The PDK used here is ASAP7 with modified .lib files: the timing, capacitance and power values were changed, while the .lef, .gds and wire RC files are unchanged. All results below are for the modified .lib, and differ from what the original PDK gives.

$ cat src/rtl/vend_sequencer_if.sv
// rtl/vend_sequencer_if.sv - key input and display/actuator outputs of the vending sequencer
interface vend_sequencer_if;
    logic       key_valid;
    logic [2:0] key_code;
    logic [3:0] credit;
    logic [2:0] candy_count;
    logic [2:0] can_buy;
    logic [2:0] dispense;
    logic       change_pulse;
    logic       coin_reject;
    logic       busy;

    modport master (
        output key_valid, key_code,
        input  credit, candy_count, can_buy, dispense, change_pulse, coin_reject, busy
    );

    modport slave (
        input  key_valid, key_code,
        output credit, candy_count, can_buy, dispense, change_pulse, coin_reject, busy
    );
endinterface

$ cat src/rtl/vend_sequencer.sv
// rtl/vend_sequencer.sv - coin/select/cancel sequencer with timed dispense and unit change payback
module vend_sequencer #(
    parameter int DISP_CYC    = 50,
    parameter int TIMEOUT_CYC = 1000
) (
    input  logic            clk,
    input  logic            reset,
    vend_sequencer_if.slave bus
);
    localparam int DW = (DISP_CYC > 1) ? $clog2(DISP_CYC) : 1;
    localparam int TW = $clog2(TIMEOUT_CYC + 1);
    localparam logic [DW-1:0] DISP_LAST = DW'(DISP_CYC - 1);
    localparam logic [TW-1:0] TMO_LIMIT = TW'(TIMEOUT_CYC);

    typedef enum logic [1:0] {IDLE, CREDIT, DISPENSE, CHANGE} state_t;

    state_t        state_q, state_d;
    logic [3:0]    credit_q, credit_d;
    logic [2:0]    count_q, count_d;
    logic [2:0]    disp_q, disp_d;
    logic          pulse_q, pulse_d;
    logic          reject_q, reject_d;
    logic          busy_q, busy_d;
    logic [DW-1:0] dcnt_q, dcnt_d;
    logic [TW-1:0] tcnt_q, tcnt_d;

    logic       is_coin, is_sel, is_cancel, key_live;
    logic [3:0] coin_val, price;
    logic [2:0] item;
    logic [4:0] sum;

    always_comb begin
        coin_val = 4'd0;
        price    = 4'd0;
        item     = 3'b000;
        case (bus.key_code)
            3'd1:    coin_val = 4'd1;
            3'd2:    coin_val = 4'd2;
            3'd3:    coin_val = 4'd5;
            3'd4:    begin price = 4'd3; item = 3'b001; end
            3'd5:    begin price = 4'd5; item = 3'b010; end
            3'd6:    begin price = 4'd7; item = 3'b100; end
            default: ;
        endcase
    end

    assign key_live  = bus.key_valid && (bus.key_code != 3'd0);
    assign is_coin   = key_live && (bus.key_code <= 3'd3);
    assign is_sel    = key_live && (bus.key_code >= 3'd4) && (bus.key_code <= 3'd6);
    assign is_cancel = key_live && (bus.key_code == 3'd7);
    assign sum       = {1'b0, credit_q} + {1'b0, coin_val};

    always_comb begin
        state_d  = state_q;
        credit_d = credit_q;
        count_d  = count_q;
        disp_d   = disp_q;
        pulse_d  = pulse_q;
        reject_d = 1'b0;
        busy_d   = busy_q;
        dcnt_d   = dcnt_q;
        tcnt_d   = tcnt_q;
        case (state_q)
            IDLE: begin
                if (is_coin) begin
                    if (sum <= 5'd15) begin
                        credit_d = sum[3:0];
                        state_d  = CREDIT;
                        tcnt_d   = '0;
                    end else begin
                        reject_d = 1'b1;
                    end
                end
            end
            CREDIT: begin
                // Any real key restarts the idle timer, and a key always beats a timeout on the same edge.
                if (key_live) begin
                    tcnt_d = '0;
                    if (is_coin) begin
                        if (sum <= 5'd15) credit_d = sum[3:0];
                        else              reject_d = 1'b1;
                    end else if (is_sel && (credit_q >= price)) begin
                        credit_d = credit_q - price;
                        disp_d   = item;
                        busy_d   = 1'b1;
                        dcnt_d   = '0;
                        state_d  = DISPENSE;
                    end else if (is_cancel) begin
                        pulse_d = 1'b1;
                        busy_d  = 1'b1;
                        state_d = CHANGE;
                    end
                end else if (tcnt_q == TMO_LIMIT) begin
                    pulse_d = 1'b1;
                    busy_d  = 1'b1;
                    state_d = CHANGE;
                end else begin
                    tcnt_d = tcnt_q + 1'b1;
                end
            end
            DISPENSE: begin
                if (dcnt_q == DISP_LAST) begin
                    disp_d  = 3'b000;
                    count_d = count_q + 1'b1;
                    if (credit_q != 4'd0) begin
                        pulse_d = 1'b1;
                        state_d = CHANGE;
                    end else begin
                        busy_d  = 1'b0;
                        state_d = IDLE;
                    end
                end else begin
                    dcnt_d = dcnt_q + 1'b1;
                end
            end
            CHANGE: begin
                // High cycle pays one unit; the following low cycle decides whether more remain.
                if (pulse_q) begin
                    pulse_d  = 1'b0;
                    credit_d = credit_q - 4'd1;
                end else if (credit_q == 4'd0) begin
                    busy_d  = 1'b0;
                    state_d = IDLE;
                end else begin
                    pulse_d = 1'b1;
                end
            end
            default: state_d = IDLE;
        endcase
    end

    always_ff @(posedge clk or negedge reset) begin
        if (!reset) begin
            state_q  <= IDLE;
            credit_q <= 4'd0;
            count_q  <= 3'd0;
            disp_q   <= 3'b000;
            pulse_q  <= 1'b0;
            reject_q <= 1'b0;
            busy_q   <= 1'b0;
            dcnt_q   <= '0;
            tcnt_q   <= '0;
        end else begin
            state_q  <= state_d;
            credit_q <= credit_d;
            count_q  <= count_d;
            disp_q   <= disp_d;
            pulse_q  <= pulse_d;
            reject_q <= reject_d;
            busy_q   <= busy_d;
            dcnt_q   <= dcnt_d;
            tcnt_q   <= tcnt_d;
        end
    end

    assign bus.credit       = credit_q;
    assign bus.candy_count  = count_q;
    assign bus.dispense     = disp_q;
    assign bus.change_pulse = pulse_q;
    assign bus.coin_reject  = reject_q;
    assign bus.busy         = busy_q;
    assign bus.can_buy      = busy_q ? 3'b000 :
                              {credit_q >= 4'd7, credit_q >= 4'd5, credit_q >= 4'd3};
endmodule
$ cat src/flat_wrapper.sv
// flat-port wrapper written by rule: the top's interface ports become plain ports
module vend_sequencer_flat 
#(
    parameter int DISP_CYC    = 50,
    parameter int TIMEOUT_CYC = 1000
)
  (clk, reset, bus_key_valid, bus_key_code, bus_credit, bus_candy_count, bus_can_buy, bus_dispense, bus_change_pulse, bus_coin_reject, bus_busy);
  vend_sequencer_if bus_i ();
  input  logic clk;
  input  logic reset;
  input wire logic [$bits(bus_i.key_valid)-1:0] bus_key_valid;
  input wire logic [$bits(bus_i.key_code)-1:0] bus_key_code;
  output wire logic [$bits(bus_i.credit)-1:0] bus_credit;
  output wire logic [$bits(bus_i.candy_count)-1:0] bus_candy_count;
  output wire logic [$bits(bus_i.can_buy)-1:0] bus_can_buy;
  output wire logic [$bits(bus_i.dispense)-1:0] bus_dispense;
  output wire logic [$bits(bus_i.change_pulse)-1:0] bus_change_pulse;
  output wire logic [$bits(bus_i.coin_reject)-1:0] bus_coin_reject;
  output wire logic [$bits(bus_i.busy)-1:0] bus_busy;
  assign bus_i.key_valid = bus_key_valid;
  assign bus_i.key_code = bus_key_code;
  assign bus_credit = bus_i.credit;
  assign bus_candy_count = bus_i.candy_count;
  assign bus_can_buy = bus_i.can_buy;
  assign bus_dispense = bus_i.dispense;
  assign bus_change_pulse = bus_i.change_pulse;
  assign bus_coin_reject = bus_i.coin_reject;
  assign bus_busy = bus_i.busy;
  vend_sequencer #(.DISP_CYC(DISP_CYC), .TIMEOUT_CYC(TIMEOUT_CYC)) u_core (.clk(clk), .reset(reset), .bus(bus_i));
endmodule
$ cat config.mk
export PLATFORM = asap7
export DESIGN_NAME = vend_sequencer_flat
export DESIGN_NICKNAME = d
export VERILOG_FILES = /design/src/rtl/vend_sequencer_if.sv /design/src/rtl/vend_sequencer.sv /design/src/flat_wrapper.sv
export SDC_FILE = /design/constraint.sdc
export NUM_CORES = 1
export LEC_CHECK = 0
export ABC_CLOCK_PERIOD_IN_PS = 1400
export BUFFER_PORTS_ARGS = -buffer_cell BUFx2_ASAP7_75t_R
export CAP_MARGIN = 40
export CORE_ASPECT_RATIO = 1.25
export CORE_MARGIN = 0.75
export CORE_UTILIZATION = 55
export CORNER = TC
export CTS_BUF_LIST = BUFx8_ASAP7_75t_R
export CTS_CLUSTER_SIZE = 14
export DETAILED_ROUTE_END_ITERATION = 10
export PLACE_DENSITY = 0.76
export RECOVER_POWER = 25
export REMOVE_ABC_BUFFERS = 1
export SKIP_LAST_GASP = 1
export SLEW_MARGIN = 20
export SYNTH_ARGS = -nofsm -noshare
export SYNTH_HDL_FRONTEND = slang
export SYNTH_SLANG_ARGS = --single-unit
export TC_NLDM_LIB_FILES = /design/modified/asap7sc7p5t_AO_RVT_TT_nldm_211120.lib /design/modified/asap7sc7p5t_INVBUF_RVT_TT_nldm_220122.lib /design/modified/asap7sc7p5t_OA_RVT_TT_nldm_211120.lib /design/modified/asap7sc7p5t_SIMPLE_RVT_TT_nldm_211120.lib /design/modified/asap7sc7p5t_SEQ_RVT_TT_nldm_220123.lib
$ cat constraint.sdc
# times in ps, capacitances in fF
create_clock -name clk -period 1400 [get_ports clk]
set_clock_uncertainty 10 [all_clocks]
set_input_delay 280 -clock clk [delete_from_list [all_inputs] [get_ports clk]]
set_output_delay 280 -clock clk [all_outputs]
set_load 1 [all_outputs]
$ cat asap7_excerpts/config.mk
# From asap7/config.mk (excerpt)
# The design's config.mk overrides what is set with ?=.
export DONT_USE_CELLS          = *x1p*_ASAP7* *xp*_ASAP7*
export DONT_USE_CELLS          += SDF* ICG*
export MIN_ROUTING_LAYER       ?= M2
export MIN_CLK_ROUTING_LAYER   ?= M4
export MAX_ROUTING_LAYER       ?= M7
$ cat asap7_excerpts/tech.lef
# From asap7/lef/asap7_tech_1x_201209.lef (excerpt)
LAYER M1
  TYPE ROUTING ;
  DIRECTION VERTICAL ;
  PITCH 0.036 ;
  WIDTH 0.018 ;
END M1
LAYER M2
  TYPE ROUTING ;
  DIRECTION HORIZONTAL ;
  WIDTH 0.018 ;
  PITCH 0.045 0.036 ;
END M2
LAYER M3
  TYPE ROUTING ;
  DIRECTION VERTICAL ;
  PITCH 0.036 ;
  WIDTH 0.018 ;
END M3
LAYER M4
  TYPE ROUTING ;
  DIRECTION HORIZONTAL ;
  PITCH 0.048 ;
  WIDTH 0.024 ;
END M4
LAYER M5
  TYPE ROUTING ;
  DIRECTION VERTICAL ;
  PITCH 0.048 ;
  WIDTH 0.024 ;
END M5
LAYER M6
  TYPE ROUTING ;
  DIRECTION HORIZONTAL ;
  PITCH 0.064 ;
  WIDTH 0.032 ;
END M6
LAYER M7
  TYPE ROUTING ;
  DIRECTION VERTICAL ;
  PITCH 0.064 ;
  WIDTH 0.032 ;
  TYPE ROUTING ;
  DIRECTION VERTICAL ;
END M7
# From asap7/lef/asap7sc7p5t_28_R_1x_220121a.lef (excerpt)
SITE asap7sc7p5t
  CLASS CORE ;
  SIZE 0.054 BY 0.270 ;
END asap7sc7p5t
$ cat asap7_excerpts/setRC.tcl
# From asap7/setRC.tcl (excerpt)
# Resistance in kohm and capacitance in fF, per um of wire. Final timing uses extracted values instead.
set_layer_rc -layer M2 -resistance 4.62311E-02 -capacitance 1.84542E-01
set_layer_rc -layer M3 -resistance 3.63251E-02 -capacitance 1.53955E-01
set_layer_rc -layer M4 -resistance 2.03083E-02 -capacitance 1.89434E-01
set_layer_rc -layer M5 -resistance 1.93005E-02 -capacitance 1.71593E-01
set_layer_rc -layer M6 -resistance 1.18619E-02 -capacitance 1.76146E-01
set_layer_rc -layer M7 -resistance 1.25311E-02 -capacitance 1.47030E-01
set_wire_rc -signal -resistance 3.23151E-02 -capacitance 1.73323E-01
set_wire_rc -clock -resistance 5.13971E-02 -capacitance 1.44549E-01
$ cat asap7_excerpts/modified/cells.lib
/* modified .lib (not the original values) */
/* Excerpt of the modified library that the flow read. Cells: for some kinds of gate, the type with
   the most total area after synthesis of the first run. Some cells of the worst setup path after
   layout of the first run are included. Delay tables are given for some arcs of that path, cut to
   the rows and columns near its slews and loads. Of an arc's conditions, only those that set its
   delay on the path are kept. Further tables are examples, with their first few index points only.
   Units and nominal conditions, the same in each file, are given once. Other cells, attributes and
   tables are omitted. */
/* /design/modified/asap7sc7p5t_AO_RVT_TT_nldm_211120.lib (modified) */
library (asap7sc7p5t_AO_RVT_TT_nldm_211120) {
  delay_model : table_lookup;
  capacitive_load_unit (1,ff);
  leakage_power_unit : "1pW";
  time_unit : "1ps";
  voltage_unit : "1V";
  nom_voltage : 0.7;
  lu_table_template (delay_template_7x7_x1) {
    variable_1 : input_net_transition;
    variable_2 : total_output_net_capacitance;
  }
  cell (AO21x1_ASAP7_75t_R) {
    area : 0.08748;
    leakage_power () {
      value : 177.146;
    }
    pin (Y) {
      direction : output;
      function : "(A1 * A2) + (B)";
      timing () {
        related_pin : "A1";
        timing_sense : positive_unate;
        timing_type : combinational;
        cell_rise (delay_template_7x7_x1) {
          index_1 ("5, 10, 20");
          index_2 ("0.72, 1.44, 2.88");
          values ( \
            "32.3107, 38.6525, 50.1761", \
            "34.4577, 40.7964, 52.3094", \
            "38.4013, 44.7468, 56.2833" \
          );
        }
      }
    }
    pin (A1) {
      direction : input;
      capacitance : 0.389217;
      rise_capacitance : 0.389217;
      fall_capacitance : 0.383235;
    }
    pin (A2) {
      direction : input;
      capacitance : 0.399014;
      rise_capacitance : 0.399014;
      fall_capacitance : 0.398727;
    }
    pin (B) {
      direction : input;
      capacitance : 0.399516;
      rise_capacitance : 0.395157;
      fall_capacitance : 0.399516;
    }
  }
}
/* /design/modified/asap7sc7p5t_INVBUF_RVT_TT_nldm_220122.lib (modified) */
library (asap7sc7p5t_INVBUF_RVT_TT_nldm_211120) {
  lu_table_template (delay_template_7x7_x1) {
    variable_1 : input_net_transition;
    variable_2 : total_output_net_capacitance;
  }
  cell (BUFx2_ASAP7_75t_R) {
    area : 0.0729;
    leakage_power () {
      value : 326.058;
    }
    pin (Y) {
      direction : output;
      function : "A";
      timing () {
        related_pin : "A";
        timing_sense : positive_unate;
        timing_type : combinational;
        cell_rise (delay_template_7x7_x1) {
          index_1 ("5, 10, 20");
          index_2 ("5.76, 11.52");
          values ( \
            "52.2868, 75.0923", \
            "55.9104, 78.5801", \
            "62.1241, 84.7886" \
          );
        }
      }
    }
    pin (A) {
      direction : input;
      capacitance : 0.400709;
      rise_capacitance : 0.400709;
      fall_capacitance : 0.400672;
    }
  }
  cell (INVx1_ASAP7_75t_R) {
    area : 0.04374;
    leakage_power () {
      value : 117.154;
    }
    pin (Y) {
      direction : output;
      function : "!A";
      timing () {
        related_pin : "A";
        timing_sense : negative_unate;
        timing_type : combinational;
        cell_fall (delay_template_7x7_x1) {
          index_1 ("80, 160");
          index_2 ("0.72, 1.44, 2.88, 5.76, 11.52");
          values ( \
            "20.829, 28.4615, 39.8359, 56.571, 81.6434", \
            "27.0222, 37.4867, 53.2386, 76.474, 110.555" \
          );
        }
      }
    }
    pin (A) {
      direction : input;
      capacitance : 0.440149;
      rise_capacitance : 0.440149;
      fall_capacitance : 0.439949;
    }
  }
}
/* /design/modified/asap7sc7p5t_OA_RVT_TT_nldm_211120.lib (modified) */
library (asap7sc7p5t_OA_RVT_TT_nldm_211120) {
  lu_table_template (delay_template_7x7_x1) {
    variable_1 : input_net_transition;
    variable_2 : total_output_net_capacitance;
  }
  power_lut_template (power_template_7x7_x1) {
    variable_1 : input_transition_time;
    variable_2 : total_output_net_capacitance;
  }
  cell (OAI21x1_ASAP7_75t_R) {
    area : 0.11664;
    leakage_power () {
      value : 305.385;
    }
    pin (Y) {
      direction : output;
      function : "(!A1 * !A2) + (!B)";
      timing () {
        related_pin : "A2";
        timing_sense : negative_unate;
        timing_type : combinational;
        cell_rise (delay_template_7x7_x1) {
          index_1 ("20, 40");
          index_2 ("5.76, 11.52");
          values ( \
            "61.6309, 101.911", \
            "71.3046, 111.918" \
          );
        }
      }
      internal_power () {
        related_pin : "B";
        when : "(!A1 * A2)";
        rise_power (power_template_7x7_x1) {
          index_1 ("5, 10, 20");
          index_2 ("0.72, 1.44");
          values ( \
            "0.581427, 0.587672", \
            "0.564492, 0.575801", \
            "0.557132, 0.560437" \
          );
        }
      }
    }
    pin (A1) {
      direction : input;
      capacitance : 1.07903;
      rise_capacitance : 1.07903;
      fall_capacitance : 1.06414;
    }
    pin (A2) {
      direction : input;
      capacitance : 0.923922;
      rise_capacitance : 0.923922;
      fall_capacitance : 0.923849;
    }
    pin (B) {
      direction : input;
      capacitance : 1.21317;
      rise_capacitance : 1.21109;
      fall_capacitance : 1.21317;
    }
  }
}
/* /design/modified/asap7sc7p5t_SIMPLE_RVT_TT_nldm_211120.lib (modified) */
library (asap7sc7p5t_SIMPLE_RVT_TT_nldm_211120) {
  lu_table_template (delay_template_7x7_x1) {
    variable_1 : input_net_transition;
    variable_2 : total_output_net_capacitance;
  }
  power_lut_template (power_template_7x7_x1) {
    variable_1 : input_transition_time;
    variable_2 : total_output_net_capacitance;
  }
  cell (AND3x1_ASAP7_75t_R) {
    area : 0.08748;
    leakage_power () {
      value : 236.786;
    }
    pin (Y) {
      direction : output;
      function : "(A * B * C)";
      timing () {
        related_pin : "B";
        timing_sense : positive_unate;
        timing_type : combinational;
        cell_rise (delay_template_7x7_x1) {
          index_1 ("20, 40");
          index_2 ("0.72, 1.44");
          values ( \
            "41.6518, 47.5258", \
            "47.8042, 53.8794" \
          );
        }
      }
    }
    pin (A) {
      direction : input;
      capacitance : 0.501292;
      rise_capacitance : 0.500737;
      fall_capacitance : 0.501292;
    }
    pin (B) {
      direction : input;
      capacitance : 0.470063;
      rise_capacitance : 0.470063;
      fall_capacitance : 0.459936;
    }
    pin (C) {
      direction : input;
      capacitance : 0.469446;
      rise_capacitance : 0.469446;
      fall_capacitance : 0.458385;
    }
  }
  cell (FAx1_ASAP7_75t_R) {
    area : 0.20412;
    leakage_power () {
      value : 409.525;
    }
    pin (CON) {
      direction : output;
      function : "(!A * !B) + (!A * !CI) + (!B * !CI)";
      timing () {
        related_pin : "CI";
        timing_sense : negative_unate;
        timing_type : combinational;
        when : "(!A * B)";
        cell_rise (delay_template_7x7_x1) {
          index_1 ("20, 40");
          index_2 ("0.72, 1.44, 2.88");
          values ( \
            "35.0973, 44.0539, 61.4045", \
            "44.8137, 54.0875, 71.4464" \
          );
        }
      }
    }
    pin (SN) {
      direction : output;
      function : "(A * B * !CI) + (A * !B * CI) + (!A * B * CI) + (!A * !B * !CI)";
    }
    pin (A) {
      direction : input;
      capacitance : 1.38849;
      rise_capacitance : 1.3857;
      fall_capacitance : 1.38849;
    }
    pin (B) {
      direction : input;
      capacitance : 1.5175;
      rise_capacitance : 1.51685;
      fall_capacitance : 1.5175;
    }
    pin (CI) {
      direction : input;
      capacitance : 1.13579;
      rise_capacitance : 1.13415;
      fall_capacitance : 1.13579;
    }
  }
  cell (NAND2x1_ASAP7_75t_R) {
    area : 0.08748;
    leakage_power () {
      value : 232.651;
    }
    pin (Y) {
      direction : output;
      function : "(!A) + (!B)";
      timing () {
        related_pin : "A";
        timing_sense : negative_unate;
        timing_type : combinational;
        cell_rise (delay_template_7x7_x1) {
          index_1 ("5, 10, 20");
          index_2 ("0.72, 1.44");
          values ( \
            "16.3958, 21.0793", \
            "19.1061, 23.9433", \
            "24.8861, 29.6321" \
          );
        }
      }
      internal_power () {
        related_pin : "B";
        rise_power (power_template_7x7_x1) {
          index_1 ("5, 10, 20");
          index_2 ("0.72, 1.44");
          values ( \
            "0.263697, 0.274187", \
            "0.253323, 0.261542", \
            "0.243061, 0.249314" \
          );
        }
      }
    }
    pin (A) {
      direction : input;
      capacitance : 0.712932;
      rise_capacitance : 0.712932;
      fall_capacitance : 0.686859;
    }
    pin (B) {
      direction : input;
      capacitance : 0.713038;
      rise_capacitance : 0.711967;
      fall_capacitance : 0.713038;
    }
  }
  cell (NOR2x1_ASAP7_75t_R) {
    area : 0.08748;
    leakage_power () {
      value : 175.614;
    }
    pin (Y) {
      direction : output;
      function : "(!A * !B)";
      timing () {
        related_pin : "A";
        timing_sense : negative_unate;
        timing_type : combinational;
        cell_rise (delay_template_7x7_x1) {
          index_1 ("5, 10");
          index_2 ("0.72, 1.44, 2.88");
          values ( \
            "12.2499, 15.953, 23.2483", \
            "14.2345, 17.9669, 25.3" \
          );
        }
      }
    }
    pin (A) {
      direction : input;
      capacitance : 0.75102;
      rise_capacitance : 0.722807;
      fall_capacitance : 0.75102;
    }
    pin (B) {
      direction : input;
      capacitance : 0.762885;
      rise_capacitance : 0.762885;
      fall_capacitance : 0.761033;
    }
  }
  cell (OR2x2_ASAP7_75t_R) {
    area : 0.08748;
    pin (Y) {
      direction : output;
      function : "(A) + (B)";
      timing () {
        related_pin : "B";
        timing_sense : positive_unate;
        timing_type : combinational;
        cell_rise (delay_template_7x7_x1) {
          index_1 ("160, 320");
          index_2 ("1.44, 2.88");
          values ( \
            "90.5133, 97.9953", \
            "117.231, 125.9" \
          );
        }
      }
    }
    pin (A) {
      direction : input;
      capacitance : 0.430709;
      rise_capacitance : 0.421139;
      fall_capacitance : 0.430709;
    }
    pin (B) {
      direction : input;
      capacitance : 0.442649;
      rise_capacitance : 0.442649;
      fall_capacitance : 0.441625;
    }
  }
  cell (OR3x1_ASAP7_75t_R) {
    area : 0.08748;
    leakage_power () {
      value : 240.051;
    }
    pin (Y) {
      direction : output;
      function : "(A) + (B) + (C)";
    }
    pin (A) {
      direction : input;
      capacitance : 0.502783;
      rise_capacitance : 0.502783;
      fall_capacitance : 0.501;
    }
    pin (B) {
      direction : input;
      capacitance : 0.470103;
      rise_capacitance : 0.460482;
      fall_capacitance : 0.470103;
    }
    pin (C) {
      direction : input;
      capacitance : 0.470346;
      rise_capacitance : 0.459827;
      fall_capacitance : 0.470346;
    }
  }
  cell (TIEHIx1_ASAP7_75t_R) {
    area : 0.04374;
    leakage_power () {
      value : 1.58707;
    }
    pin (H) {
      direction : output;
      function : "1";
    }
  }
  cell (XNOR2x2_ASAP7_75t_R) {
    area : 0.16038;
    leakage_power () {
      value : 328.786;
    }
    pin (Y) {
      direction : output;
      function : "(A * B) + (!A * !B)";
      timing () {
        related_pin : "A";
        timing_sense : positive_unate;
        timing_type : combinational;
        when : "B";
        cell_rise (delay_template_7x7_x1) {
          index_1 ("5, 10, 20");
          index_2 ("1.44, 2.88, 5.76");
          values ( \
            "43.1241, 50.4019, 62.9002", \
            "45.3978, 52.6747, 65.1755", \
            "49.8251, 57.0778, 69.5321" \
          );
        }
      }
    }
    pin (A) {
      direction : input;
      capacitance : 0.797577;
      rise_capacitance : 0.794082;
      fall_capacitance : 0.797577;
    }
    pin (B) {
      direction : input;
      capacitance : 0.771085;
      rise_capacitance : 0.771085;
      fall_capacitance : 0.685331;
    }
  }
}
/* /design/modified/asap7sc7p5t_SEQ_RVT_TT_nldm_220123.lib (modified) */
library (asap7sc7p5t_SEQ_RVT_TT_nldm_220123) {
  lu_table_template (delay_template_7x7) {
    variable_1 : input_net_transition;
    variable_2 : total_output_net_capacitance;
  }
  power_lut_template (passive_power_template_7x1) {
    variable_1 : input_transition_time;
  }
  cell (DFFASRHQNx1_ASAP7_75t_R) {
    area : 0.37908;
    leakage_power () {
      value : 507.857;
    }
    pin (QN) {
      direction : output;
      function : "IQN";
      timing () {
        related_pin : "CLK";
        timing_sense : non_unate;
        timing_type : rising_edge;
        cell_rise (delay_template_7x7) {
          index_1 ("5, 10, 20");
          index_2 ("0.72, 1.44");
          values ( \
            "70.7747, 77.9322", \
            "73.1548, 80.3099", \
            "77.7852, 84.9643" \
          );
        }
      }
    }
    pin (CLK) {
      direction : input;
      capacitance : 0.393464;
      rise_capacitance : 0.393464;
      fall_capacitance : 0.391932;
      internal_power () {
        when : "(!D * !RESETN * !SETN * !QN)";
        rise_power (passive_power_template_7x1) {
          index_1 ("5, 10, 20");
          values ( \
            "0.411202, 0.406726, 0.399211" \
          );
        }
      }
    }
    pin (D) {
      direction : input;
      capacitance : 0.477427;
      rise_capacitance : 0.477427;
      fall_capacitance : 0.474942;
    }
    pin (RESETN) {
      direction : input;
      capacitance : 0.628821;
      rise_capacitance : 0.628821;
      fall_capacitance : 0.626725;
    }
    pin (SETN) {
      direction : input;
      capacitance : 0.917532;
      rise_capacitance : 0.915654;
      fall_capacitance : 0.917532;
    }
    ff (IQN,IQNN) {
      clear : "!SETN";
      clocked_on : "CLK";
      next_state : "!D";
      preset : "!RESETN";
    }
  }
}
The following results are with the modified .lib, not the original.
# ---- Cells and area after synthesis of the first run, for the excerpt's cell types
# cell_type count area_um2
set synth_cells_by_type {}
lappend synth_cells_by_type {DFFASRHQNx1 31 11.751}
lappend synth_cells_by_type {OAI21x1 16 1.866}
lappend synth_cells_by_type {NAND2x1 20 1.750}
lappend synth_cells_by_type {AO21x1 17 1.487}
lappend synth_cells_by_type {INVx1 29 1.268}
lappend synth_cells_by_type {AND3x1 14 1.225}
lappend synth_cells_by_type {OR3x1 13 1.137}
lappend synth_cells_by_type {XNOR2x2 5 0.802}
lappend synth_cells_by_type {BUFx2 10 0.729}
lappend synth_cells_by_type {OR2x2 8 0.700}
lappend synth_cells_by_type {NOR2x1 7 0.612}
lappend synth_cells_by_type {FAx1 2 0.408}
lappend synth_cells_by_type {TIEHIx1 1 0.044}
lappend synth_cells_by_type {{types not in the excerpt (25)} 95 11.533}
lappend synth_cells_by_type {total 268 35.313}

# ---- Cell delays on the worst setup path of the routed design of the first run
# Loads are pin plus wire capacitance. Wire resistance can move a delay away from a plain table lookup.
dict set report layout_launch {
  path_kind {in2reg}
  port_arrival_ps 280.0
}
# cell_type arc edges wire_delay_in_ps input_transition_ps fanout load_cap_fF arc_delay_ps
set layout_arcs {}
lappend layout_arcs {BUFx2 {A to Y} {rise to rise} 0.0 0.1 15 10.68 67.4}
lappend layout_arcs {INVx1 {A to Y} {rise to fall} 1.6 104.2 5 3.62 48.6}
lappend layout_arcs {OR3x1 {C to Y} {fall to fall} 0.1 58.1 1 1.18 77.2}
lappend layout_arcs {FAx1 {CI to CON} {fall to rise} 0.1 33.7 2 1.32 49.5}
lappend layout_arcs {INVx1 {A to Y} {rise to fall} 0.1 91.6 2 1.38 29.0}
lappend layout_arcs {OA31x2 {B1 to Y} {fall to fall} 0.1 33.8 3 2.07 70.2}
lappend layout_arcs {OA31x2 {A2 to Y} {fall to fall} 0.1 28.7 3 3.22 60.8}
lappend layout_arcs {OAI21x1 {A2 to Y} {fall to rise} 0.4 35.9 14 11.17 106.5}
lappend layout_arcs {OR2x2 {B to Y} {rise to rise} 1.6 195.3 1 0.50 91.3}
lappend layout_arcs {AND3x1 {B to Y} {rise to rise} 0.0 26.1 1 0.59 42.5}
dict set report layout_capture {
  arrival_time_ps 927.2
  required_time_ps 1461.3
  setup_slack_ps 534.1
}

The following results are with the modified .lib, not the original.
==> results.json, run 1 <==
{
  "p_leak_nw": 52.8,
  "dr_wl_m4_um": 38,
  "fin_setup_tns_ps": 0,
  "ys_warn_count": 1,
  "path_clk_slew_ps": 25,
  "grt_overflow": 0,
  "track_usage": 0.0903,
  "port_buffers": 21,
  "coreArea_um2": 61.6,
  "ys_seq_elements": 31,
  "cts_setup_buffers": 0,
  "n_antenna_cell": 0,
  "totalWireLength_um": 639,
  "ir_worst_vdd_mv": 0.881,
  "total_power_w": 0.000198,
  "die_h_um": 10.5,
  "cts_made_buffers": 5,
  "die_w_um": 8.67,
  "final_cell_mix": "31 x DFFASRHQNx1, 31 x TIEHIx1, 30 x INVx1, 23 x BUFx2, 20 x NAND2x1",
  "critPathArrivalTime_ps": 927,
  "max-cap-violations": 0,
  "syn2layout_area_growth_pct": 10.7,
  "synth_cell_types": 38,
  "rsz0062_at_grt": "false",
  "drt-initial-drc-count": 30,
  "end_kind": "register",
  "cts_tree": "built",
  "wl_per_cell_um": 1.72,
  "timing.hold.ws_ps": 94.7,
  "final_hold_viol_count": 0,
  "slew_viol_final": 0,
  "clock_path_buffers": 2,
  "clock-sinks": 31,
  "dieArea_um2": 90.6,
  "layout-drive-gt1-share": 0.286,
  "min_path_type": "reg2reg",
  "synth_ff_type": "DFFASRHQNx1",
  "dp_hpwl_um": 485,
  "dp_cells": 362,
  "insertion_delay_ps": 95,
  "wl_m3_um": 346,
  "nNetsFinal": 315,
  "status": "complete, no violations",
  "initial_core_util": 0.573,
  "required_ps": 1461,
  "yosysSeqAreaShare": 0.333,
  "pwr_density_cell_mw_per_mm2": 5070,
  "antenna_left": 0,
  "place_congestion": 0.555,
  "grt_pass1_vias": 2284,
  "via_per_inst": 6.73,
  "wl_m2_um": 238,
  "timing.fmax_mhz": 1150,
  "cts-resized-gates": 0,
  "grt_max_degree": 32,
  "finalSetupViolations": 0,
  "drc": 0,
  "worstPathMaxFanout": 15,
  "worstMarginPinSlew_ps": 195,
  "ios": 22,
  "fin_crit_ps": 866,
  "synth_area_um2": 35.3,
  "fillers": 348,
  "slew_headroom": 0.390,
  "syn_area_per_cell_um2": 0.132,
  "worstSetupPathType": "in2reg",
  "ctsHoldBuffers": 0,
  "post-route-period-util": 0.619,
  "fin_cells": 372,
  "htree_levels": 2,
  "grt_pass1_wl_mm": 1.06,
  "vias": 2504,
  "firstDrtPassIters": 3,
  "async_flop_share": 1.00,
  "syn_inst": 268,
  "root_buffer": "BUFx8",
  "start_kind": "input pin",
  "rows": 32
}
==> sequential cells by signal, summed over array words and instances (netlist names) <==
signal                   flops
u_core.bus.coin_reject       1
u_core.dcnt_q                6
u_core.bus.candy_count       3
u_core.bus.dispense          3
u_core.bus.credit            4
u_core.tcnt_q               10
u_core.state_q               2
u_core.bus.busy              1
u_core.bus.change_pulse      1
==> logic make-up (layout without fill, tap and decap cells) <==
family	count (synthesis)	in the layout	share of synthesized area
AND/OR/NAND/NOR	95	95	0.253
AO/OA/AOI/OAI	82	82	0.274
buffers and inverters	50	60	0.0954
flip-flops	31	31	0.333
XOR/XNOR	7	7	0.0318
adder cells (fa/ha/maj)	2	2	0.0116
other	1	31	0.00124
==> Yosys cell counts, types with 8 or more instances <==
library cell / n / area [um2]
AND2x2: 10 / 0.875
AND3x1: 14 / 1.22
AND4x1: 9 / 0.919
AO21x1: 17 / 1.49
BUFx2: 10 / 0.729
DFFASRHQNx1: 31 / 11.8
INVx1: 29 / 1.27
NAND2x1: 20 / 1.75
OA211x2: 9 / 1.05
OA21x2: 14 / 1.43
OAI21x1: 16 / 1.87
OR2x2: 8 / 0.700
OR3x1: 13 / 1.14
==> final cells by class <==
type,count,area [um2],share of cell area
Clock buffer,5,0.875,0.0224
Clock inverter,3,0.160,0.00410
Inverter,29,1.27,0.0324
Multi-Input combinational cell,186,20.1,0.515
Sequential cell,31,11.8,0.301
Tap cell,64,1.87,0.0477
Tie cell,31,1.36,0.0347
Timing Repair Buffer,23,1.68,0.0429
==> through the flow <==
stage | utilization | setup WS [ps] | cell area (um2)
after global routing | 0.635 | 508 | 39.1
after CTS | 0.633 | 536 | 39.0
final | 0.635 | 534 | 39.1
after detailed placement | 0.616 | 426 | 37.9
after global placement | 0.616 | 440 | 37.9
after floorplan | - | 566 | 34.5
==> per-layer routing <==
metal	part of all wire	global-route usage
M4	0.059	0.0202
M7	0	0
M2	0.37	0.196
M3	0.54	0.192
M6	0	0
M5	0.025	0.0295
==> worst max-delay path: stages <==
cell and delay, ps:
BUFx2 67, INVx1 49, OR3x1 77, FAx1 49
INVx1 29, OA31x2 70, OA31x2 61, OAI21x1 107
OR2x2 91, AND3x1 42
==> final timing paths <==
check,start,end,slack [ps],cells past startpoint
hold reg to reg,u_core.dcnt_q[5]$_DFFE_PN0P_,u_core.dcnt_q[5]$_DFFE_PN0P_,95,3
hold / removal,u_core.dcnt_q[5]$_DFFE_PN0P_,u_core.dcnt_q[5]$_DFFE_PN0P_,95,3
setup reg to reg,u_core.bus.credit[0]$_DFFE_PN0P_,u_core.tcnt_q[8]$_DFFE_PN0P_,680,8
max in group asynchronous,reset,u_core.bus.credit[2]$_DFFE_PN0P_,987,3
setup / recovery,bus_key_code[0],u_core.tcnt_q[8]$_DFFE_PN0P_,534,10
min in group asynchronous,reset,u_core.bus.dispense[2]$_DFFE_PN0P_,169,1
==> where the power goes <==
| part | switching [W] | total, W | leakage [nW] | internal (W) |
|---|---|---|---|---|
| sequential | 0.0000134 | 0.0000676 | 8.76 | 0.0000542 |
| combinational | 0.0000405 | 0.000108 | 40.9 | 0.0000678 |
| clock | 0.00000832 | 0.0000225 | 3.15 | 0.0000142 |
Note: power is estimated with default switching activity, not from simulation.
==> inputs of run 2 (changes only) <==
- ABC_AREA: not set -> 1
- ABC_CLOCK_PERIOD_IN_PS: 1400 -> 740
- PLACE_DENSITY: 0.76 -> 0.78
- clock period: 1400 -> 740 ps (I/O delays scaled with it)
The following results are with the modified .lib, not the original.
==> run 2 against run 1 <==
Net effect: clock power up 100%; first-iteration DRC count down 23%; power up 99%; synthesized cell count up 38%; setup slack worse by 390 ps; via count up 11%; register-to-register slack worse by 480 ps; non-clock buffer count unchanged; sequential share of layout area down 5.4 points; wire length up 2.7%.
==> results.json, run 2 <==
{
  "ctsHoldBuffers": 0,
  "synth_ff_type": "DFFASRHQNx1",
  "required_ps": 804,
  "nNetsFinal": 434,
  "min_path_type": "in2async",
  "p_leak_nw": 68.0,
  "final_common_cell": "NOR2x1",
  "syn_inst": 371,
  "synth_common_cells": "117 x NOR2x1, 69 x INVx1, 31 x DFFASRHQNx1, 27 x NAND2x1, 16 x AND2x2",
  "cts_setup_buffers": 0,
  "crit_chain": "BUFx2 > INVx3 > NAND2x2 > NOR2x1 > INVx1 > FAx1 > INVx1 > NOR2x1 > OAI21x1 > NOR2x2 > NAND2x2 > AND3x4 > INVx1 > NOR2x1 > NOR2x1 > INVx1",
  "layout-drive-gt1-share": 0.211,
  "die_w_um": 9.33,
  "worstPathMaxFanout": 11,
  "clock-sinks": 31,
  "vias": 2777,
  "post-route-period-util": 0.801,
  "synth_compound_area_frac": 0.109,
  "grt_pass1_vias": 2674,
  "grt_max_degree": 32,
  "synth_xor_area_frac": 0.0266,
  "n_antenna_cell": 0,
  "root_buffer": "BUFx8",
  "max_flop_register": "u_core.tcnt_q",
  "fin_crit_ps": 592,
  "timing.fmax_mhz": 1690,
  "syn_area_per_cell_um2": 0.114,
  "slowest_stage": "AND3x4",
  "ir_worst_vdd_mv": 2.49,
  "yosysSeqAreaShare": 0.279,
  "via_per_inst": 5.57,
  "place_congestion": 0.568,
  "syn2layout_area_growth_pct": 13.0,
  "critical-path-top-delay-family": "simple AND/OR/NAND/NOR gates",
  "ios": 22,
  "ys_warn_count": 1,
  "firstDrtPassIters": 2,
  "end_kind": "register",
  "insertion_delay_ps": 96,
  "critPathMaxStageDelay_ps": 63,
  "yosysTopAreaCellShare": 0.279,
  "dp_cells": 489,
  "totalWireLength_um": 656,
  "wl_m3_um": 366,
  "drt-initial-drc-count": 23,
  "largest_reg_flops": 10,
  "clock_path_buffers": 2,
  "final_cell_mix": "117 x NOR2x1, 69 x INVx1, 31 x DFFASRHQNx1, 31 x TIEHIx1, 27 x NAND2x1",
  "coreArea_um2": 75.6,
  "slew_viol_final": 0,
  "max-cap-violations": 0,
  "final_hold_viol_count": 0,
  "start_kind": "input pin",
  "finalSetupViolations": 0,
  "rows": 36,
  "htree_levels": 2,
  "total_power_w": 0.000394,
  "synth_area_um2": 42.1,
  "status": "complete, no violations",
  "synth_most_common_cell": "NOR2x1",
  "pwr_density_cell_mw_per_mm2": 8270,
  "antenna_left": 0,
  "grt_pass1_wl_mm": 1.14,
  "synthAdderAreaFrac": 0.00969,
  "fin_setup_tns_ps": 0,
  "synthSimpleGateAreaFrac": 0.467,
  "grt_overflow": 0,
  "ys_seq_elements": 31,
  "dieArea_um2": 105,
  "dp_hpwl_um": 544,
  "critPathArrivalTime_ps": 657,
  "fin_cells": 499,
  "port_buffers": 21,
  "cts-resized-gates": 0,
  "synth_area_leaders": "DFFASRHQNx1 28%, NOR2x1 24%, INVx1 7.2%, NAND2x1 5.6%, NOR3x1 4.6%",
  "initial_core_util": 0.557,
  "cts_tree": "built",
  "wl_m2_um": 249,
  "rsz0062_at_grt": "false",
  "async_flop_share": 1.00,
  "synth_cell_types": 28,
  "path_clk_slew_ps": 27,
  "worstSetupPathType": "in2reg",
  "crit_buf_inv": 6,
  "worstMarginPinSlew_ps": 98.2,
  "slew_headroom": 0.693,
  "track_usage": 0.0829,
  "dr_wl_m4_um": 27,
  "synth_top_cell_by_area": "DFFASRHQNx1",
  "drc": 0,
  "cts_made_buffers": 5,
  "wl_per_cell_um": 1.31,
  "die_h_um": 11.3,
  "synth_comb_area_leader": "simple AND/OR/NAND/NOR gates"
}
run 2: cell types whose count changed in the layout (fill, tap and decap cells not counted), moves of 6 or more:
cell	change
OR2x2	-8
AOI21x1	+7
NAND2x1	+7
INVx2	+10
AO21x1	-13
NOR3x1	+11
NOR2x1	+110
AND2x2	+6
AND4x1	-9
INVx1	+39
OR3x1	-10
OA211x2	-8
run 2: routing by layer:
metal  GRT usage  vias up  part of all wire
M1             -     1173                 -
M2         0.175     1496              0.38
M3         0.190       85              0.56
M4        0.0124       23             0.041
M5        0.0217        0             0.020
M6             0        0                 0
M7             0        -                 0
run 2: worst paths after layout:
check | slack (ps) | startpoint | to | depth (start not counted)
setup / recovery | 148 | bus_key_code[2] | u_core.tcnt_q[7]$_DFFE_PN0P_ | 16
hold / removal | 41 | reset | u_core.bus.candy_count[1]$_DFFE_PN0P_ | 1
setup reg to reg | 199 | u_core.bus.credit[1]$_DFFE_PN0P_ | u_core.tcnt_q[9]$_DFFE_PN0P_ | 10
hold reg to reg | 80 | u_core.dcnt_q[2]$_DFFE_PN0P_ | u_core.dcnt_q[2]$_DFFE_PN0P_ | 1
max in group asynchronous | 482 | reset | u_core.bus.change_pulse$_DFFE_PN0P_ | 3
min in group clk | 80 | u_core.dcnt_q[2]$_DFFE_PN0P_ | u_core.dcnt_q[2]$_DFFE_PN0P_ | 1
run 2: power breakdown:
part / total, W / internal (W) / switching [W]
registers: 0.000108 / 0.0000919 / 0.0000161
clock network: 0.0000450 / 0.0000279 / 0.0000171
logic: 0.000241 / 0.000129 / 0.000111
run 2: worst reg2reg max path: cells and delay by family (launching register included):
kind / cells / stage delay [ps]
AND/OR/NAND/NOR: 6 / 194
adder cells (fa/ha/maj): 1 / 72
flip-flops: 1 / 122
AO/OA/AOI/OAI: 1 / 45
buffers and inverters: 2 / 73
run 2: logic make-up (layout without fill, tap and decap cells):
kind of cell / count (synthesis) / in the layout
compound gates: 41 / 41
xor+xnor: 7 / 7
flops: 31 / 31
fa+ha+maj: 2 / 2
other cells: 1 / 31
simple gates: 202 / 202
buf+inv: 87 / 113
run 2: area by class of cell:
class / instances / area (um2)
clock buffer: 5 / 0.875
inverter: 82 / 3.81
tie: 31 / 1.36
tap: 72 / 2.10
fill: 448 / 27.9
multi-input combinational: 252 / 25.8
sequential: 31 / 11.8
clock inverter: 3 / 0.219
timing repair buffer: 23 / 1.75
run 2: per-stage QoR:
step / setup WS (ps) / hold WS [ps] / util / area (um2)
floorplan: 143 / 77.3 / - / 42.7
global placement: 54.3 / 80.4 / 0.613 / 46.3
detailed placement: 42.8 / 81.6 / 0.613 / 46.3
CTS: 147 / 81.1 / 0.627 / 47.4
global route: 119 / 40.1 / 0.630 / 47.6
finish: 148 / 40.7 / 0.630 / 47.6
==> inputs of run 3 (changes only) <==
- ABC_CLOCK_PERIOD_IN_PS: 740 -> 569
- PLACE_DENSITY: 0.78 -> 0.75
- clock period: 740 -> 569 ps (I/O delays scaled with it)
The following results are with the modified .lib, not the original.
==> run 3 against run 2 <==
Net effect: wire length rose by 3.5%; global-route usage rose by 0.42 points; die area did not move; critical path depth fell by 11; register-to-register slack got worse by 170 ps; non-clock buffer count rose by 11; clock-buffer cell count did not move; setup slack got worse by 120 ps; clock power rose by 31%; power rose by 32%; largest power group unchanged; critical endpoint is now bus_can_buy[1]; combinational power rose by 33%; sequential power rose by 31%.
==> results.json, run 3 (synthesis results as in run 2) <==
{
  "status": "complete, no violations",
  "critPathArrivalTime_ps": 419,
  "post-route-period-util": 0.953,
  "insertion_delay_ps": 97,
  "wl_per_cell_um": 1.33,
  "ios": 22,
  "layout-drive-gt1-share": 0.231,
  "critPathMostFrequentCell": "NOR2x1",
  "dieArea_um2": 105,
  "pwr_density_cell_mw_per_mm2": 10600,
  "final_cell_mix": "117 x NOR2x1, 69 x INVx1, 31 x DFFASRHQNx1, 31 x TIEHIx1, 27 x NAND2x1",
  "max_flop_register": "u_core.tcnt_q",
  "syn2layout_area_growth_pct": 16.5,
  "coreArea_um2": 75.6,
  "final_common_cell": "NOR2x1",
  "p_leak_nw": 73.8,
  "firstDrtPassIters": 3,
  "fin_setup_tns_ps": 0,
  "largest_reg_flops": 10,
  "pre_cts_ws_ps": -65.2,
  "clock-sinks": 31,
  "min_path_type": "in2async",
  "track_usage": 0.0871,
  "timing.fmax_mhz": 1840,
  "n_antenna_cell": 0,
  "worstPathMaxFanout": 6,
  "die_h_um": 11.3,
  "grt_pass1_vias": 2813,
  "max-cap-violations": 0,
  "rows": 36,
  "drc": 0,
  "slew_viol_final": 0,
  "clock_path_buffers": 2,
  "finalSetupViolations": 0,
  "antenna_left": 0,
  "initial_core_util": 0.557,
  "slowest_stage": "DFFASRHQNx1",
  "die_w_um": 9.33,
  "grt_overflow": 0,
  "slew_headroom": 0.647,
  "place_congestion": 0.587,
  "nNetsFinal": 445,
  "worstSetupPathType": "reg2out",
  "grt_max_degree": 32,
  "via_per_inst": 5.45,
  "port_buffers": 21,
  "cts-resized-gates": 0,
  "crit_chain": "INVx1 > NOR2x1 > NOR2x1 > OA21x2 > BUFx2",
  "worstMarginPinSlew_ps": 113,
  "vias": 2782,
  "dp_hpwl_um": 565,
  "critPathMaxStageDelay_ps": 124,
  "placed_cell_area_um2": 47.8,
  "rsz0062_at_grt": "false",
  "path_clk_slew_ps": 27,
  "fin_crit_ps": 543,
  "cts_made_buffers": 5,
  "totalWireLength_um": 679,
  "grt_pass1_wl_mm": 1.18,
  "drt-initial-drc-count": 21,
  "fin_area_um2": 49.1,
  "root_buffer": "BUFx8",
  "final_hold_viol_count": 0,
  "htree_levels": 2,
  "layout_setup_ws_ps": 26.5,
  "end_kind": "output pin",
  "required_ps": 445,
  "ir_worst_vdd_mv": 2.82,
  "rr_worst_depth": 11,
  "start_kind": "register",
  "fillers": 480,
  "total_power_w": 0.000521,
  "cts_tree": "built"
}
## run 3: final cells by class
| class | count | area (um2) | area share |
|---|---|---|---|
| Clock buffer | 5 | 0.875 | 0.0178 |
| Clock inverter | 3 | 0.219 | 0.00446 |
| Inverter | 82 | 3.81 | 0.0775 |
| Multi-Input combinational cell | 252 | 25.8 | 0.525 |
| Sequential cell | 31 | 11.8 | 0.239 |
| Tap cell | 72 | 2.10 | 0.0428 |
| Tie cell | 31 | 1.36 | 0.0276 |
| Timing Repair Buffer | 34 | 3.21 | 0.0653 |
## run 3: what timing repair did
action / 4_1_cts / 5_1_grt
hold buffers: 0 / 1
setup buffers: 0 / 0
hold endpoints to repair: 0 / 3
## run 3: path summary, 6_finish.rpt
check / start / to / slack [ps]
worst max register to register: u_core.bus.credit[1]$_DFFE_PN0P_ / u_core.tcnt_q[6]$_DFFE_PN0P_ / 32
min in group clk: u_core.dcnt_q[2]$_DFFE_PN0P_ / u_core.dcnt_q[2]$_DFFE_PN0P_ / 80
worst min-delay path: reset / u_core.dcnt_q[5]$_DFFE_PN0P_ / 33
worst min register to register: u_core.dcnt_q[2]$_DFFE_PN0P_ / u_core.dcnt_q[2]$_DFFE_PN0P_ / 80
max in group asynchronous: reset / u_core.tcnt_q[8]$_DFFE_PN0P_ / 398
worst max-delay path: u_core.bus.credit[1]$_DFFE_PN0P_ / bus_can_buy[1] / 26
## run 3: worst max-delay path: cells and delay by family, from the launching register on
family | cells | cell delay (ps)
AOI/OAI and AO/OA | 1 | 48
and+or+nand+nor | 2 | 57
DFF | 1 | 124
buffers and inverters | 2 | 92
## run 3: metal layers
| metal | track usage | wire (um) |
|---|---|---|
| M2 | 0.173 | 246 |
| M3 | 0.206 | 387 |
| M4 | 0.0163 | 31 |
| M5 | 0.0230 | 13 |
| M6 | 0 | 0 |
| M7 | 0 | 0 |
## run 3: power by group
group / total [W] / switching, W / internal [W]
clock: 0.0000588 / 0.0000224 / 0.0000363
combinational: 0.000321 / 0.000145 / 0.000176
sequential: 0.000141 / 0.0000212 / 0.000119
## run 3: per-stage QoR
stage / util / std cells / hold WS (ps)
global placement: 0.632 / 499 / 80.1
CTS: 0.647 / 507 / 53.6
global route: 0.649 / 510 / 30.9
floorplan: - / 396 / 74.6
detailed placement: 0.632 / 499 / 81.2
finish: 0.649 / 510 / 32.7
